`config.mk`:
```
export PLATFORM = asap7
export DESIGN_NAME = ofs_plat_prim_ready_enable_pipe_flat
export DESIGN_NICKNAME = d
export VERILOG_FILES = /design/src/rtl/ofs_plat_prim_pipe_pkg.sv /design/src/rtl/ofs_plat_prim_ready_enable_pipe_if.sv /design/src/rtl/ofs_plat_prim_ready_enable_stage.sv /design/src/rtl/ofs_plat_prim_ready_enable_pipe.sv /design/src/flat_wrapper.sv
export SDC_FILE = /design/constraint.sdc
export NUM_CORES = 1
export LEC_CHECK = 0
export BUFFER_PORTS_ARGS = -buffer_cell BUFx2_ASAP7_75t_R
export CAP_MARGIN = 25
export CORE_ASPECT_RATIO = 0.7
export CORE_MARGIN = 3
export CORE_UTILIZATION = 25
export CORNER = WC
export CTS_BUF_LIST = BUFx8_ASAP7_75t_R
export CTS_CLUSTER_DIAMETER = 20
export DETAILED_ROUTE_END_ITERATION = 6
export GPL_ROUTABILITY_DRIVEN = 0
export GPL_TIMING_DRIVEN = 1
export SLEW_MARGIN = 20
export SYNTH_ARGS = -nofsm -noshare
export SYNTH_HDL_FRONTEND = slang
export SYNTH_HIERARCHICAL = 1
export SYNTH_MINIMUM_KEEP_SIZE = 0
export SYNTH_SLANG_ARGS = --single-unit
export TNS_END_PERCENT = 1
```
`constraint.sdc`:
```
# times in ps, capacitances in fF
create_clock -name clk -period 950 [get_ports clk]
set_clock_uncertainty 20 [all_clocks]
set_input_delay 190 -clock clk [delete_from_list [all_inputs] [get_ports clk]]
set_output_delay 190 -clock clk [all_outputs]
set_load 2 [all_outputs]
```
`src/rtl/ofs_plat_prim_pipe_pkg.sv`:
```
// Shared types for the ready/enable pipeline: pipe mode selection and the
// per-stage occupancy state.
package ofs_plat_prim_pipe_pkg;

   typedef enum logic [1:0] {
      PIPE_BYPASS,
      PIPE_SKID,
      PIPE_SIMPLE
   } t_pipe_mode;

   // FULL is reachable only in skid stages (main + skid register both hold a beat).
   typedef enum logic [1:0] {
      STAGE_EMPTY,
      STAGE_ONE,
      STAGE_FULL
   } t_stage_state;

endpackage

```
`src/rtl/ofs_plat_prim_ready_enable_pipe_if.sv`:
```
// Ready/enable stream bundle: enable + payload + last flow master->slave,
// ready flows slave->master.
interface ofs_plat_prim_ready_enable_pipe_if #(
   parameter int N_DATA_BITS = 64
);
   logic                   enable;
   logic [N_DATA_BITS-1:0] data;
   logic                   last;
   logic                   ready;

   modport master (output enable, output data, output last, input ready);
   modport slave  (input enable, input data, input last, output ready);
endinterface

```
`src/rtl/ofs_plat_prim_ready_enable_stage.sv`:
```
// One registered ready/enable stage. SKID keeps a second register so the
// registered ready still sustains one beat per cycle; SIMPLE holds a single beat.
module ofs_plat_prim_ready_enable_stage
   import ofs_plat_prim_pipe_pkg::*;
#(
   parameter t_pipe_mode MODE   = PIPE_SKID,
   parameter int         N_BITS = 65
)(
   input  logic              clk,
   input  logic              reset,

   input  logic              src_enable,
   input  logic [N_BITS-1:0] src_data,
   output logic              src_ready,

   output logic              dst_enable,
   output logic [N_BITS-1:0] dst_data,
   input  logic              dst_ready
);
   localparam bit IS_SKID = (MODE == PIPE_SKID);

   t_stage_state      state_q, state_d;
   logic              ready_q, ready_d;
   logic [N_BITS-1:0] main_q, skid_q;
   logic              in_xfer, out_xfer;
   logic              load_main_src, load_main_skid, load_skid;

   assign src_ready  = ready_q;
   assign dst_enable = (state_q != STAGE_EMPTY);
   assign dst_data   = main_q;
   assign in_xfer    = src_enable && ready_q;
   assign out_xfer   = dst_enable && dst_ready;

   always_comb begin
      // NOTE: every output of this block gets a default first so no path leaves it unassigned (no latch).
      state_d        = state_q;
      load_main_src  = 1'b0;
      load_main_skid = 1'b0;
      load_skid      = 1'b0;
      unique case (state_q)
         STAGE_EMPTY: begin
            if (in_xfer) begin
               state_d       = STAGE_ONE;
               load_main_src = 1'b1;
            end
         end
         STAGE_ONE: begin
            // A SIMPLE stage never sees in_xfer here: its ready is low while it holds a beat.
            if (in_xfer && out_xfer) begin
               load_main_src = 1'b1;
            end else if (in_xfer) begin
               state_d   = STAGE_FULL;
               load_skid = 1'b1;
            end else if (out_xfer) begin
               state_d = STAGE_EMPTY;
            end
         end
         STAGE_FULL: begin
            if (out_xfer) begin
               state_d        = STAGE_ONE;
               load_main_skid = 1'b1;
            end
         end
         default: state_d = STAGE_EMPTY;
      endcase
      ready_d = IS_SKID ? (state_d != STAGE_FULL) : (state_d == STAGE_EMPTY);
   end

   always_ff @(posedge clk) begin
      if (reset) begin
         state_q <= STAGE_EMPTY;
         ready_q <= 1'b0;
      end else begin
         state_q <= state_d;
         ready_q <= ready_d;
      end
   end

   // NOTE: payload registers carry no reset; the state register alone decides whether they mean anything.
   always_ff @(posedge clk) begin
      if (load_main_src) begin
         main_q <= src_data;
      end else if (load_main_skid) begin
         main_q <= skid_q;
      end
      if (load_skid) begin
         skid_q <= src_data;
      end
   end

endmodule

```
`src/rtl/ofs_plat_prim_ready_enable_pipe.sv`:
```
// N-stage ready/enable register slice with occupancy and complete-packet counts
// derived from the two end-point handshakes.
module ofs_plat_prim_ready_enable_pipe
   import ofs_plat_prim_pipe_pkg::*;
#(
   parameter int         N_DATA_BITS = 64,
   parameter int         NUM_STAGES  = 2,
   parameter t_pipe_mode MODE        = PIPE_SKID,
   parameter int         CNT_BITS    = $clog2(2 * NUM_STAGES + 1)
)(
   input  logic                 clk,
   input  logic                 reset,
   ofs_plat_prim_ready_enable_pipe_if.slave  src,
   ofs_plat_prim_ready_enable_pipe_if.master dst,
   output logic [CNT_BITS-1:0]  occupancy,
   output logic [CNT_BITS-1:0]  pkt_count
);
   localparam int W = N_DATA_BITS + 1;

   generate
      if (MODE == PIPE_BYPASS) begin : g_bypass
         assign dst.enable = src.enable;
         assign dst.data   = src.data;
         assign dst.last   = src.last;
         assign src.ready  = dst.ready;
         assign occupancy  = '0;
         assign pkt_count  = '0;
      end else begin : g_pipe
         logic         chain_enable [NUM_STAGES+1];
         logic         chain_ready  [NUM_STAGES+1];
         logic [W-1:0] chain_data   [NUM_STAGES+1];
         logic         in_acc, out_acc;

         // The chain carries {last, data} so the marker can never slip relative to its beat.
         assign chain_enable[0]          = src.enable;
         assign chain_data[0]            = {src.last, src.data};
         assign src.ready                = chain_ready[0];
         assign dst.enable               = chain_enable[NUM_STAGES];
         assign {dst.last, dst.data}     = chain_data[NUM_STAGES];
         assign chain_ready[NUM_STAGES]  = dst.ready;

         for (genvar i = 0; i < NUM_STAGES; i++) begin : g_stage
            ofs_plat_prim_ready_enable_stage #(
               .MODE   (MODE),
               .N_BITS (W)
            ) stage (
               .clk        (clk),
               .reset      (reset),
               .src_enable (chain_enable[i]),
               .src_data   (chain_data[i]),
               .src_ready  (chain_ready[i]),
               .dst_enable (chain_enable[i+1]),
               .dst_data   (chain_data[i+1]),
               .dst_ready  (chain_ready[i+1])
            );
         end

         assign in_acc  = src.enable && src.ready;
         assign out_acc = dst.enable && dst.ready;

         always_ff @(posedge clk) begin
            if (reset) begin
               occupancy <= '0;
               pkt_count <= '0;
            end else begin
               occupancy <= occupancy + CNT_BITS'(in_acc) - CNT_BITS'(out_acc);
               pkt_count <= pkt_count + CNT_BITS'(in_acc && src.last)
                                      - CNT_BITS'(out_acc && dst.last);
            end
         end
      end
   endgenerate

endmodule
```
`src/flat_wrapper.sv`:
```
// flat-port wrapper written by rule: the top's interface ports become plain ports
module ofs_plat_prim_ready_enable_pipe_flat import ofs_plat_prim_pipe_pkg::*;
#(
   parameter int         N_DATA_BITS = 64,
   parameter int         NUM_STAGES  = 2,
   parameter t_pipe_mode MODE        = PIPE_SKID,
   parameter int         CNT_BITS    = $clog2(2 * NUM_STAGES + 1)
)
  (clk, reset, occupancy, pkt_count, src_enable, src_data, src_last, src_ready, dst_enable, dst_data, dst_last, dst_ready);
  ofs_plat_prim_ready_enable_pipe_if #(.N_DATA_BITS(N_DATA_BITS)) src_i ();
  ofs_plat_prim_ready_enable_pipe_if #(.N_DATA_BITS(N_DATA_BITS)) dst_i ();
  input  logic clk;
  input  logic reset;
  output logic [CNT_BITS-1:0] occupancy;
  output logic [CNT_BITS-1:0] pkt_count;
  input wire logic [$bits(src_i.enable)-1:0] src_enable;
  input wire logic [$bits(src_i.data)-1:0] src_data;
  input wire logic [$bits(src_i.last)-1:0] src_last;
  output wire logic [$bits(src_i.ready)-1:0] src_ready;
  output wire logic [$bits(dst_i.enable)-1:0] dst_enable;
  output wire logic [$bits(dst_i.data)-1:0] dst_data;
  output wire logic [$bits(dst_i.last)-1:0] dst_last;
  input wire logic [$bits(dst_i.ready)-1:0] dst_ready;
  assign src_i.enable = src_enable;
  assign src_i.data = src_data;
  assign src_i.last = src_last;
  assign src_ready = src_i.ready;
  assign dst_enable = dst_i.enable;
  assign dst_data = dst_i.data;
  assign dst_last = dst_i.last;
  assign dst_i.ready = dst_ready;
  ofs_plat_prim_ready_enable_pipe #(.N_DATA_BITS(N_DATA_BITS), .NUM_STAGES(NUM_STAGES), .MODE(MODE), .CNT_BITS(CNT_BITS)) u_core (.clk(clk), .reset(reset), .src(src_i), .dst(dst_i), .occupancy(occupancy), .pkt_count(pkt_count));
endmodule
```
# [After elaboration in Yosys (flattened, before gate mapping)]
# Index checks and enable logic that the tools add are counted.
[classes] shifts=0 bitwise_logic=0 reduce_logical=13 mul=0 n_mux=29 addsub=4 n_div=0 n_eq_ne=6 order_cmp=0
[ops] op="two-way mux 65 bit" count=4
[ops] op="two-way mux 2 bit" count=10
[ops] op="one-hot mux 2 bit (3 select lines)" count=2
[ops] op="two-way mux 1 bit" count=11
[ops] op="nonzero test 2 bit" count=4
[ops] op="logical AND 1 bit" count=7
[ops] op="adder 3 x 1 -> 3 bit" count=2
[ops] op="subtractor 3 x 1 -> 3 bit" count=2
[ops] op="== test 2 x 1 -> 1 bit, second input constant" count=2
[ops] op="== test 2 bit, second input constant" count=2
[ops] op="logical NOT 2 bit" count=2
[ops] op="inequality test 2 bit, second input constant" count=2
[ops] op="one-hot mux 1 bit (2 select lines)" count=2
[word_totals] input_bits=69 ram_bits=0 reg_bits=272 word_cells=62 mem_count=0 out_inout_bits=73 mem_bits_ro=0 latch_bits=0

# [Longest topological paths before layout]
# Gate-level depths: netlist (run 1).
[depth] word_depth=7 depth_mapped=11 ltp_nobuf=8

# [By module]
# Netlist (run 1), hierarchy kept.
[modules_own_cells] module="ofs_plat_prim_ready_enable_stage" seq_area_each_um2=38.783 instances=2 area_per_inst_um2=83.718 cells_per_inst=594
[modules_own_cells] module="ofs_plat_prim_ready_enable_pipe" seq_area_each_um2=1.750 instances=1 area_per_inst_um2=5.190 cells_per_inst=38

# [Worst setup path before layout (run 1)]
# No wires, ideal clock.
[synth_path] path_type="reg2reg" start="register u_core.g_pipe.g_stage[1].stage.state_q[1]" end="register u_core.pkt_count[2]" stages_incl_launch_ff=12 path_slack_ps=346.3 t_required_ps=901.8 period_less_slack_ps=603.7 t_arrival_ps=555.5 n_path_buf=3 setup_time_ps=28.2 path_cell_list="DFFHQNx1 -> BUFx2 -> BUFx2 -> BUFx2 -> NAND2x1 -> AND3x2 -> XNOR2x1 -> OR2x4 -> FAx1 -> XNOR2x2 -> XNOR2x2 -> AND2x2"
[synth_between] elab_chain_cells=4
[synth_rtl] item="start, declared" line="ofs_plat_prim_ready_enable_stage.sv:22" rtl="t_stage_state state_q, state_d;"
[synth_rtl] item="start signal, assigned" line="ofs_plat_prim_ready_enable_stage.sv:74" rtl="state_q <= state_d;"
[synth_rtl] item="nonzero test 2 bit" line="ofs_plat_prim_ready_enable_stage.sv:29" rtl="assign dst_enable = (state_q != STAGE_EMPTY);"
[synth_rtl] item="net dst_enable" line="flat_wrapper.sv:20" rtl="output wire logic [$bits(dst_i.enable)-1:0] dst_enable;"
[synth_rtl] item="logical AND 1 bit" line="ofs_plat_prim_ready_enable_pipe.sv:59" rtl="assign out_acc = dst.enable && dst.ready;"
[synth_rtl] item="logical AND 1 bit" line="ofs_plat_prim_ready_enable_pipe.sv:68" rtl="- CNT_BITS'(out_acc && dst.last);"
[synth_rtl] item="subtractor 3 x 1 -> 3 bit" line="ofs_plat_prim_ready_enable_pipe.sv:68"
[synth_rtl] item="end signal, assigned" line="ofs_plat_prim_ready_enable_pipe.sv:67" rtl="pkt_count <= pkt_count + CNT_BITS'(in_acc && src.last)"
[synth_rtl] item="end, declared" line="ofs_plat_prim_ready_enable_pipe.sv:16" rtl="output logic [CNT_BITS-1:0] pkt_count"
# The timed path passes the listed nets, and every way through them passes these cells.
# A chain may end at the register's enable or synchronous reset.

# [Final worst setup path (run 1)]
[layout_path] start="register u_core.g_pipe.g_stage[1].stage.state_q[1]" end="output dst_enable"
[layout_between] elab_chain_cells=1
[layout_rtl] item="nonzero test 2 bit" line="ofs_plat_prim_ready_enable_stage.sv:29"
[layout_rtl] item="end, declared" line="flat_wrapper.sv:20"
# Every way passes these cells.

==> impl_results.md, run 1 <==
* Slowest cell delay on critical path at 180 ps
* GRT Residual Overflow at 0
* CTS root buffer: BUFx8
* Nets at between 1000 and 1500
* Pwr Density at approximately 4500 mW/mm^2
* Filler cells at 2897
* Startpoint Class: register
* CP Capture Type: output port
* Setup bufs post-CTS at 0
* Tmin final at around 640 ps
* Synthesis Warnings at 35
* Worst-path fanout max at 39
* DP Area at approximately 180 um^2
* Layout cell share with drive strength beyond 1 at 0.280
* Synth async-reset ratio at 0
* Setup-failing EPs final at 0
* Worst EP required at 740 ps
* Critical path arrival at around 430 ps
* CTS Buf Count at 36
* Hold buffer count at CTS at 0
* Setup TNS at 0 ps
* DR WL M3 at around 1600 um
* Post-synthesis sequential area ratio at 0.459
* Clock Tree Buf Depth at 3
* Initial drt markers at about 170
* CTS sink count at about 270
* Synth Net Count at approximately 1300
* Period Utilization, post-route at 0.675
* Core footprint at approximately 680 um^2
* Synth Register Bits at roughly 270
* Die X-Extent at 37.4 um
* Wire per inst at 2.52 um
* Least-Margin Pin Slew at between 200 and 300 ps
* Worst hold endpoint: u_core/g_pipe.g_stage[1].stage/dst_data[64]$_DFFE_PP_
* Post-route DRC violation count at 0
* # IOs at about 140
* HPWL Detailed at between 2000 and 3000 um
* Worst reg2reg path startpoint: u_core/g_pipe.g_stage[0].stage/state_q[1]$_SDFF_PP0_
* Antenna diodes at 0
* Vias at approximately 11000
* I/O Buffers at between 100 and 150
* Psw at 0.230 mW
* GRT Overall Usage at 0.0438
* Cell count after synthesis at ~1200
* Rows at 80
* Clock Power Share at 0.271
* Post-Syn Area at between 150 and 200 um^2
* Final instance area at 190 um^2
* Die area at 0.00105 mm^2
* Reg area at between 70 and 80 um^2
* Worst r2r path cells at 5
* Switching share of total power at 0.268
* Largest net degree at the start of global routing at between 60 and 70
* RSZ-0062 raised after global routing: no
* Slew HR at 0.199
* Crit-path slowest cell: DFFHQNx3
* CTS H-tree depth at 2
* WL M2 at roughly 1700 um
* Synth cell types at 24
* Mean Syn Cell Area at between 0.1 and 0.15 um^2
* Resize count post-CTS at 0
* Slew Limit Fails at 0
* Synth-to-layout area growth at 9.83%
* Crit path buf inv count at 1
* Dpl ws at 333 ps
* Reg power frac at 0.478
* M4 WL post-DR at approximately 330 um
* TritonCTS clock tree: built
* Final hold vios at 0
* Pre-antenna DRT Iters at 4
* Synth Flop Type: DFFHQNx1
* CP delay by family, top: flip-flops
* Vias in the first global route at between 9000 and 10000
* Reg-to-Reg End: u_core/g_pipe.g_stage[1].stage/dst_data[17]$_DFFE_PP_
* Hold depth at 2
* Worst-path cell chain: NAND2x1, BUFx2
* Worst skew pair latency at 118 ps
* DRT antenna net count at 0
* Multi-input combinational cell area at approximately 76 um^2
* Reg2Reg Setup Slack at between 300 and 400 ps
* Status: finished clean
* Worst Hold Launch: u_core/g_pipe.g_stage[0].stage/dst_data[64]$_DFFE_PP_
* Peak supply drop at 1.49 mV
* Die height at ~28 um
* Critical path type: register to output port
* Register clock-pin slew on the reported worst setup and hold paths at between 20 and 25 ps
* First-pass GRT wire length at slightly below 6000 um
* Critical path startpoint: u_core/g_pipe.g_stage[1].stage/state_q[1]$_SDFF_PP0_
* Max-Cap Viols at 0
* WL final at between 3000 and 4000 um
* Leak at 2040 nW
* Vias/cell at 6.81
* Fmax at about 1600 MHz
* Combinational share of power at 0.250
* Final worst slack at 308 ps
* Internal at 0.626 mW
* Starting Density at 0.255
* Min-delay worst type: register to register
[cells in the mapped netlist, types with 5 or more instances]
| cell type | number | area share |
|---|---|---|
| DFFHQNx1 | 272 | 0.46 |
| INVx1 | 144 | 0.036 |
| BUFx2 | 48 | 0.020 |
| BUFx12f | 10 | 0.015 |
| XNOR2x2 | 5 | 0.0046 |
| BUFx3 | 32 | 0.016 |
| BUFx6f | 12 | 0.010 |
| AOI211x1 | 130 | 0.13 |
| NOR2x1 | 136 | 0.069 |
| OA21x2 | 137 | 0.081 |
| AO21x1 | 262 | 0.13 |
| NAND2x1 | 8 | 0.0041 |
| AND2x2 | 7 | 0.0035 |
[area by class of cell]
class | count | area share
Sequential cell | 272 | 0.419
Multi-Input combinational cell | 706 | 0.402
Timing Repair Buffer | 163 | 0.0663
Clock buffer | 47 | 0.0434
Inverter | 146 | 0.0338
Tap cell | 201 | 0.0309
Clock inverter | 17 | 0.00492
[how the worst max path moves through the flow]
stage	end	slack (ps)	cells after the start
after CTS	dst_enable	297	2
after floorplan	u_core/pkt_count[2]$_SDFF_PP0_	346	11
final	dst_enable	308	2
after global routing	dst_enable	283	2
after detailed placement	u_core/g_pipe.g_stage[1].stage/dst_data[14]$_DFFE_PP_	333	5
after global placement	u_core/pkt_count[2]$_SDFF_PP0_	335	8
[flip-flops by register name, indices dropped and copies added (netlist names)]
name	count
u_core/g_pipe.g_stage.stage/dst_data	130
u_core/g_pipe.g_stage.stage/skid_q	130
u_core/g_pipe.g_stage.stage/src_ready	2
u_core/g_pipe.g_stage.stage/state_q	4
u_core/occupancy	3
u_core/pkt_count	3
[layer usage]
metal	vias up	global-route usage
M1	4321	-
M5	2	0.0203
M2	5650	0.103
M7	-	0
M3	432	0.0746
M4	168	0.0186
M6	0	0
[power by group through the flow]
stage | combinational (mW) | sequential, mW | clock [mW]
6_report | 0.215 | 0.410 | 0.233
5_1_grt | 0.229 | 0.415 | 0.248
2_1_floorplan | 0.173 | 0.414 | 0
3_5_place_dp | 0.218 | 0.420 | 0
4_1_cts | 0.219 | 0.411 | 0.238
3_3_place_gp | 0.216 | 0.418 | 0
[through the flow]
| stage | hold WS (ps) | instances | utilization | total power, mW |
|---|---|---|---|---|
| floorplan | 81.2 | 1226 | - | 0.587 |
| global placement | 83.0 | 1488 | 0.266 | 0.635 |
| detailed placement | 83.7 | 1488 | 0.266 | 0.637 |
| CTS | 75.2 | 1552 | 0.280 | 0.868 |
| global route | 73.3 | 1552 | 0.280 | 0.893 |
| finish | 79.0 | 1552 | 0.280 | 0.858 |
[worst register-to-register path, stage delays in order, from the launching register on]
cell and delay [ps]:
DFFHQNx3 188, NAND2x1 76, AND4x2 146, BUFx6f 84, AOI211x1 67, AO21x1 42
[kinds of logic after synthesis]
kind of cell    share of synthesized area
compound gates                      0.346
flops                               0.459
buf+inv                            0.0990
fa+ha+maj                         0.00236
xor+xnor                          0.00769
simple gates                       0.0860
[cell usage in the layout, fill, tap and decap left out]
cell type / instances
AND2x2: 7
AND2x4: 1
AND3x1: 3
AND3x2: 2
AND4x1: 2
AND4x2: 2
AO21x1: 262
AOI211x1: 130
BUFx2: 150
BUFx3: 1
BUFx5: 7
BUFx6f: 5
BUFx8: 47
DFFHQNx1: 270
DFFHQNx3: 2
FAx1: 2
INVx1: 155
INVx2: 3
INVx3: 4
INVx5: 1
NAND2x1: 8
NOR2x1: 136
OA21x2: 137
OR2x2: 3
OR2x4: 1
OR4x1: 2
XNOR2x1: 3
XNOR2x2: 5
No activity file was read; power rests on OpenSTA's default activity.
==> inputs of run 2 (changes only) <==
clock period = 535 ps   (was 950 ps; I/O delays follow)
==> run 2 against run 1 <==
Compared with the run above:
- sequential power is 78% higher
- die area unchanged
- sequential share of layout area down 1.4 points
- power grew 75%
- cell area grew 3.5%
- clock-buffer cell count shrank 6
==> impl_results.md, run 2 (same netlist as run 1, synthesis figures left out) <==
* Reg area at approximately 79 um^2
* Pwr Density at between 7000 and 8000 mW/mm^2
* Rows at 80
* M3 GRT Util at 0.0826
* Final std cells w/o fill at ~1600
* Antenna diodes at 0
* Least-Margin Pin Slew at 221 ps
* DP Area at roughly 180 um^2
* GRT Residual Overflow at 0
* Vias at around 11000
* Nets at 1487
* Period Utilization, post-route at 0.957
* CP most frequent cell: BUFx6f
* WL final at slightly above 4000 um
* CTS sink count at 272
* # IOs at 142
* Resize count post-CTS at 0
* DRT antenna net count at 0
* TritonCTS clock tree: built
* Slowest cell delay on critical path at between 100 and 150 ps
* Peak supply drop at between 2 and 2.5 mV
* Largest net degree at the start of global routing at 71
* M4 WL post-DR at roughly 350 um
* Hold depth at 2
* M2 Resource Use GR at 0.109
* Hold Worst Slack at approximately 12 ps
* Worst r2r path cells at 6
* Slew Limit Fails at 0
* Worst skew pair latency at about 120 ps
* CP Capture Type: register
* Final worst slack at 23.2 ps
* Die height at 28.0 um
* Fmax at between 1500 and 2000 MHz
* Vias/cell at between 6 and 7
* Tmin final at approximately 500 ps
* Die area at about 0.0010 mm^2
* Setup bufs post-CTS at 0
* Vias in the first global route at 10900
* Setup-failing EPs final at 0
* Initial drt markers at around 240
* Post-route DRC violation count at 0
* DR WL M3 at roughly 1700 um
* Max-Cap Viols at 0
* RSZ-0062 raised after global routing: no
* Final instance area at roughly 200 um^2
* Synth-to-layout area growth at 13.7%
* I/O Buffers at 141
* Die X-Extent at about 37 um
* GRT Overall Usage at 0.0464
* Filler cells at approximately 3000
* Dpl cells at roughly 1500
* Worst EP required at between 600 and 700 ps
* CTS root buffer: BUFx8
* Min-delay worst type: input pin to register
* Commonest non-fill, non-tap cell in the layout: DFFHQNx1
* Register clock-pin slew on the reported worst setup and hold paths at approximately 22 ps
* Multi-input combinational cell area at about 76 um^2
* Worst-path fanout max at 70
* Grt M4 use at 0.0208
* HPWL Detailed at around 2800 um
* Final hold vios at 0
* Layout cell share with drive strength beyond 1 at 0.323
* Slew HR at 0.311
* Setup TNS at 0 ps
* Leak at between 2000 and 2500 nW
* Critical path type: register to register
* First-pass GRT wire length at 6200 um
* Pre-antenna DRT Iters at 4
* Worst-path cell chain: BUFx5, AND4x2, BUFx6f, BUFx6f, AOI211x1, AO21x1
* Wire per inst at ~2.5 um
* Most frequent cells in the layout: 270 x DFFHQNx1, 262 x AO21x1, 226 x BUFx2
* Critical path arrival at around 600 ps
* Core footprint at about 680 um^2
* WL M2 at about 1800 um
* Dpl ws at 35.0 ps
* Starting Density at 0.255
* Crit-path slowest cell: BUFx5
* Startpoint Class: register
* Status: finished clean
* CTS H-tree depth at 2
* CTS Buf Count at 36
* Clock Tree Buf Depth at 3
* Gr busiest metal: M2
## run 2: cell count changes in the layout (fill, tap and decap cells not counted), sizes merged
cell / before / now
INV: 163 / 167
BUF: 210 / 295
## run 2: metal layers
| layer | vias to the layer above | part of all wire |
|---|---|---|
| M6 | 0 | 0 |
| M3 | 470 | 0.42 |
| M4 | 146 | 0.086 |
| M2 | 6014 | 0.45 |
| M1 | 4499 | - |
| M7 | - | 0 |
| M5 | 0 | 0.048 |
## run 2: final timing paths
| check | slack (ps) | end | start |
|---|---|---|---|
| max | 23 | u_core/g_pipe.g_stage[1].stage/dst_data[9]$_DFFE_PP_ | u_core/g_pipe.g_stage[1].stage/state_q[1]$_SDFF_PP0_ |
| min | 12 | u_core/g_pipe.g_stage[0].stage/dst_data[64]$_DFFE_PP_ | src_last |
| max reg2reg | 23 | u_core/g_pipe.g_stage[1].stage/dst_data[9]$_DFFE_PP_ | u_core/g_pipe.g_stage[1].stage/state_q[1]$_SDFF_PP0_ |
| min reg2reg | 79 | u_core/g_pipe.g_stage[1].stage/skid_q[17]$_DFFE_PP_ | u_core/g_pipe.g_stage[0].stage/dst_data[17]$_DFFE_PP_ |
## run 2: timing repair
item                       in CTS  in global routing
hold endpoints to repair      124                  2
setup endpoints to repair       0                  0
hold buffers                   64                  1
## run 2: critical path: cells and delay by family, from the launching register on
kind	cells	cell delay (ps)
buffers and inverters	3	199
flip-flops	1	98
AND/OR/NAND/NOR	1	92
AO/OA/AOI/OAI	2	70
## run 2: cell type report
class / count / area share
flip-flops and latches: 272 / 0.404
multi-input cells: 706 / 0.389
repair buffers: 254 / 0.102
clock buffers: 41 / 0.0365
inverters: 146 / 0.0327
well taps: 201 / 0.0299
clock inverters: 21 / 0.00550
## run 2: where the power goes
group	total [mW]	leakage, nW	internal (mW)	switching [mW]
combinational	0.389	1180	0.221	0.167
sequential	0.729	851	0.659	0.0694
clock	0.382	147	0.209	0.173
total	1.50	2170	1.09	0.409
## run 2: metrics by stage
stage | utilization | power [mW]
after floorplan | - | 1.04
after detailed placement | 0.270 | 1.13
after global routing | 0.290 | 1.56
after CTS | 0.289 | 1.52
after global placement | 0.270 | 1.13
final | 0.290 | 1.50
==> inputs of run 3 (changes only) <==
PLACE_DENSITY = 0.45   (was default)
REMOVE_ABC_BUFFERS = 1   (was default)
SKIP_LAST_GASP = 1   (was default)
==> run 3 against run 2 <==
Compared with the run above:
- clock-buffer cell count grew 1
- maximum frequency increased by 2.2%
- first-iteration DRC count shrank 5.5%
- cell count fell by 0.67%
- combinational power about the same
- global-route usage hardly changed
- critical endpoint is now u_core/g_pipe.g_stage[1].stage/skid_q[45]$_DFFE_PP_
- largest power group unchanged
==> impl_results.md, run 3 (same netlist as run 1, synthesis figures left out) <==
* Status: finished clean
* CTS H-tree depth at 2
* Pre-antenna DRT Iters at 4
* Worst EP required at 623 ps
* Register clock-pin slew on the reported worst setup and hold paths at 22 ps
* Period Utilization, post-route at 0.936
* Critical path arrival at between 500 and 600 ps
* Nets at 1475
* CTS sink count at about 270
* Power Total at 1.51 mW
* Starting Density at 0.255
* CTS Buf Count at 36
* Die height at 28.0 um
* Hold Worst Slack at ~8.7 ps
* Setup TNS at 0 ps
* Critical path type: register to register
* Layout cell share with drive strength beyond 1 at 0.318
* I/O Buffers at around 140
* Dpl ws at 38.9 ps
* Least-Margin Pin Slew at around 210 ps
* Reg power frac at 0.484
* Worst skew pair latency at between 100 and 150 ps
* First-pass GRT wire length at between 6000 and 7000 um
* Final hold vios at 0
* Antenna diodes at 0
* # IOs at around 140
* CTS root buffer: BUFx8
* WL final at around 4100 um
* Combinational share of power at 0.259
* Core footprint at about 680 um^2
* Commonest non-fill, non-tap cell in the layout: DFFHQNx1
* Vias at approximately 11000
* Critical path startpoint: u_core/g_pipe.g_stage[1].stage/state_q[1]$_SDFF_PP0_
* Vias in the first global route at 10700
* Hold buffer count at CTS at 55
* Max-Cap Viols at 0
* Worst reg2reg path startpoint: u_core/g_pipe.g_stage[1].stage/state_q[1]$_SDFF_PP0_
* Post-route DRC violation count at 0
* Peak supply drop at approximately 2.1 mV
* Die X-Extent at ~37 um
* Synth-to-layout area growth at 13.2%
* Psw at 0.411 mW
* Fmax at 2000 MHz
* GRT Overall Usage at 0.0462
* Initial drt markers at 224
* Resize count post-CTS at 0
* Pwr Density at between 7000 and 8000 mW/mm^2
* DRT antenna net count at 0
* Most frequent cells in the layout: 270 x DFFHQNx1, 262 x AO21x1, 216 x BUFx2
* Reg-to-Reg End: u_core/g_pipe.g_stage[1].stage/skid_q[45]$_DFFE_PP_
* Crit path to: u_core/g_pipe.g_stage[1].stage/skid_q[45]$_DFFE_PP_
* Leak at ~2200 nW
* Clock Tree Buf Depth at 3
* Final instance area at 195 um^2
* Setup bufs post-CTS at 0
* Worst r2r path cells at 6
* RSZ-0062 raised after global routing: no
* Largest net degree at the start of global routing at 71
* Clock Power Share at 0.258
* Min-delay worst type: input pin to register
* Hold depth at 2
* Internal at approximately 1.1 mW
* Final worst slack at roughly 34 ps
* Slew Limit Fails at 0
* Startpoint Class: register
* Reg2Reg Setup Slack at between 30 and 40 ps
* Switching share of total power at 0.273
* TritonCTS clock tree: built
* GRT Residual Overflow at 0
* HPWL Detailed at between 2000 and 3000 um
* Wire per inst at between 2 and 3 um
* Rows at 80
* Tmin final at about 500 ps
* Setup-failing EPs final at 0
* Die area at ~0.0010 mm^2
* DP Area at 182 um^2
* Vias/cell at 6.85
* CP Capture Type: register
* Slew HR at 0.343
* Worst-path fanout max at 70
## run 3: how the worst min path moves through the flow
stage	startpoint	end	slack (ps)
2_1_floorplan	u_core/g_pipe.g_stage[0].stage/dst_data[0]$_DFFE_PP_	u_core/g_pipe.g_stage[1].stage/dst_data[0]$_DFFE_PP_	81
3_3_place_gp	u_core/g_pipe.g_stage[0].stage/dst_data[61]$_DFFE_PP_	u_core/g_pipe.g_stage[1].stage/skid_q[61]$_DFFE_PP_	84
3_5_place_dp	u_core/g_pipe.g_stage[0].stage/dst_data[12]$_DFFE_PP_	u_core/g_pipe.g_stage[1].stage/dst_data[12]$_DFFE_PP_	85
4_1_cts	src_data[32]	u_core/g_pipe.g_stage[0].stage/skid_q[32]$_DFFE_PP_	0.1
5_1_grt	src_data[4]	u_core/g_pipe.g_stage[0].stage/skid_q[4]$_DFFE_PP_	0.6
6_report	src_data[4]	u_core/g_pipe.g_stage[0].stage/skid_q[4]$_DFFE_PP_	9
## run 3: metal layers
metal | wire (um) | global-route usage
M7 | 0 | 0
M6 | 0 | 0
M2 | 1910 | 0.112
M3 | 1720 | 0.0799
M4 | 334 | 0.0214
M5 | 180 | 0.0137
## run 3: per-stage QoR
step	utilization	instances
floorplan	-	1124
global placement	0.269	1505
detailed placement	0.269	1505
CTS	0.288	1623
global route	0.288	1630
finish	0.288	1630
## run 3: power by group through the flow
stage / Combinational (mW) / Sequential [mW] / Clock [mW]
2_1_floorplan: 0.304 / 0.735 / 0
3_3_place_gp: 0.388 / 0.744 / 0
3_5_place_dp: 0.389 / 0.744 / 0
4_1_cts: 0.397 / 0.729 / 0.397
5_1_grt: 0.419 / 0.736 / 0.414
6_report: 0.389 / 0.728 / 0.388
## run 3: critical path, stage by stage (launching register included)
cell      delay [ps]
DFFHQNx3          93
BUFx5            105
AND4x1            97
BUFx6f            45
BUFx6f            48
NOR2x1            28
AO21x1            36
## run 3: area by class of cell
type                    instances  area [um^2]
repair buffers                242         19.1
clock inverters                21         1.05
fillers                      3055          482
flip-flops and latches        272         79.4
clock buffers                  42         7.35
well taps                     201         5.86
multi-input cells             706         76.2
inverters                     146         6.42
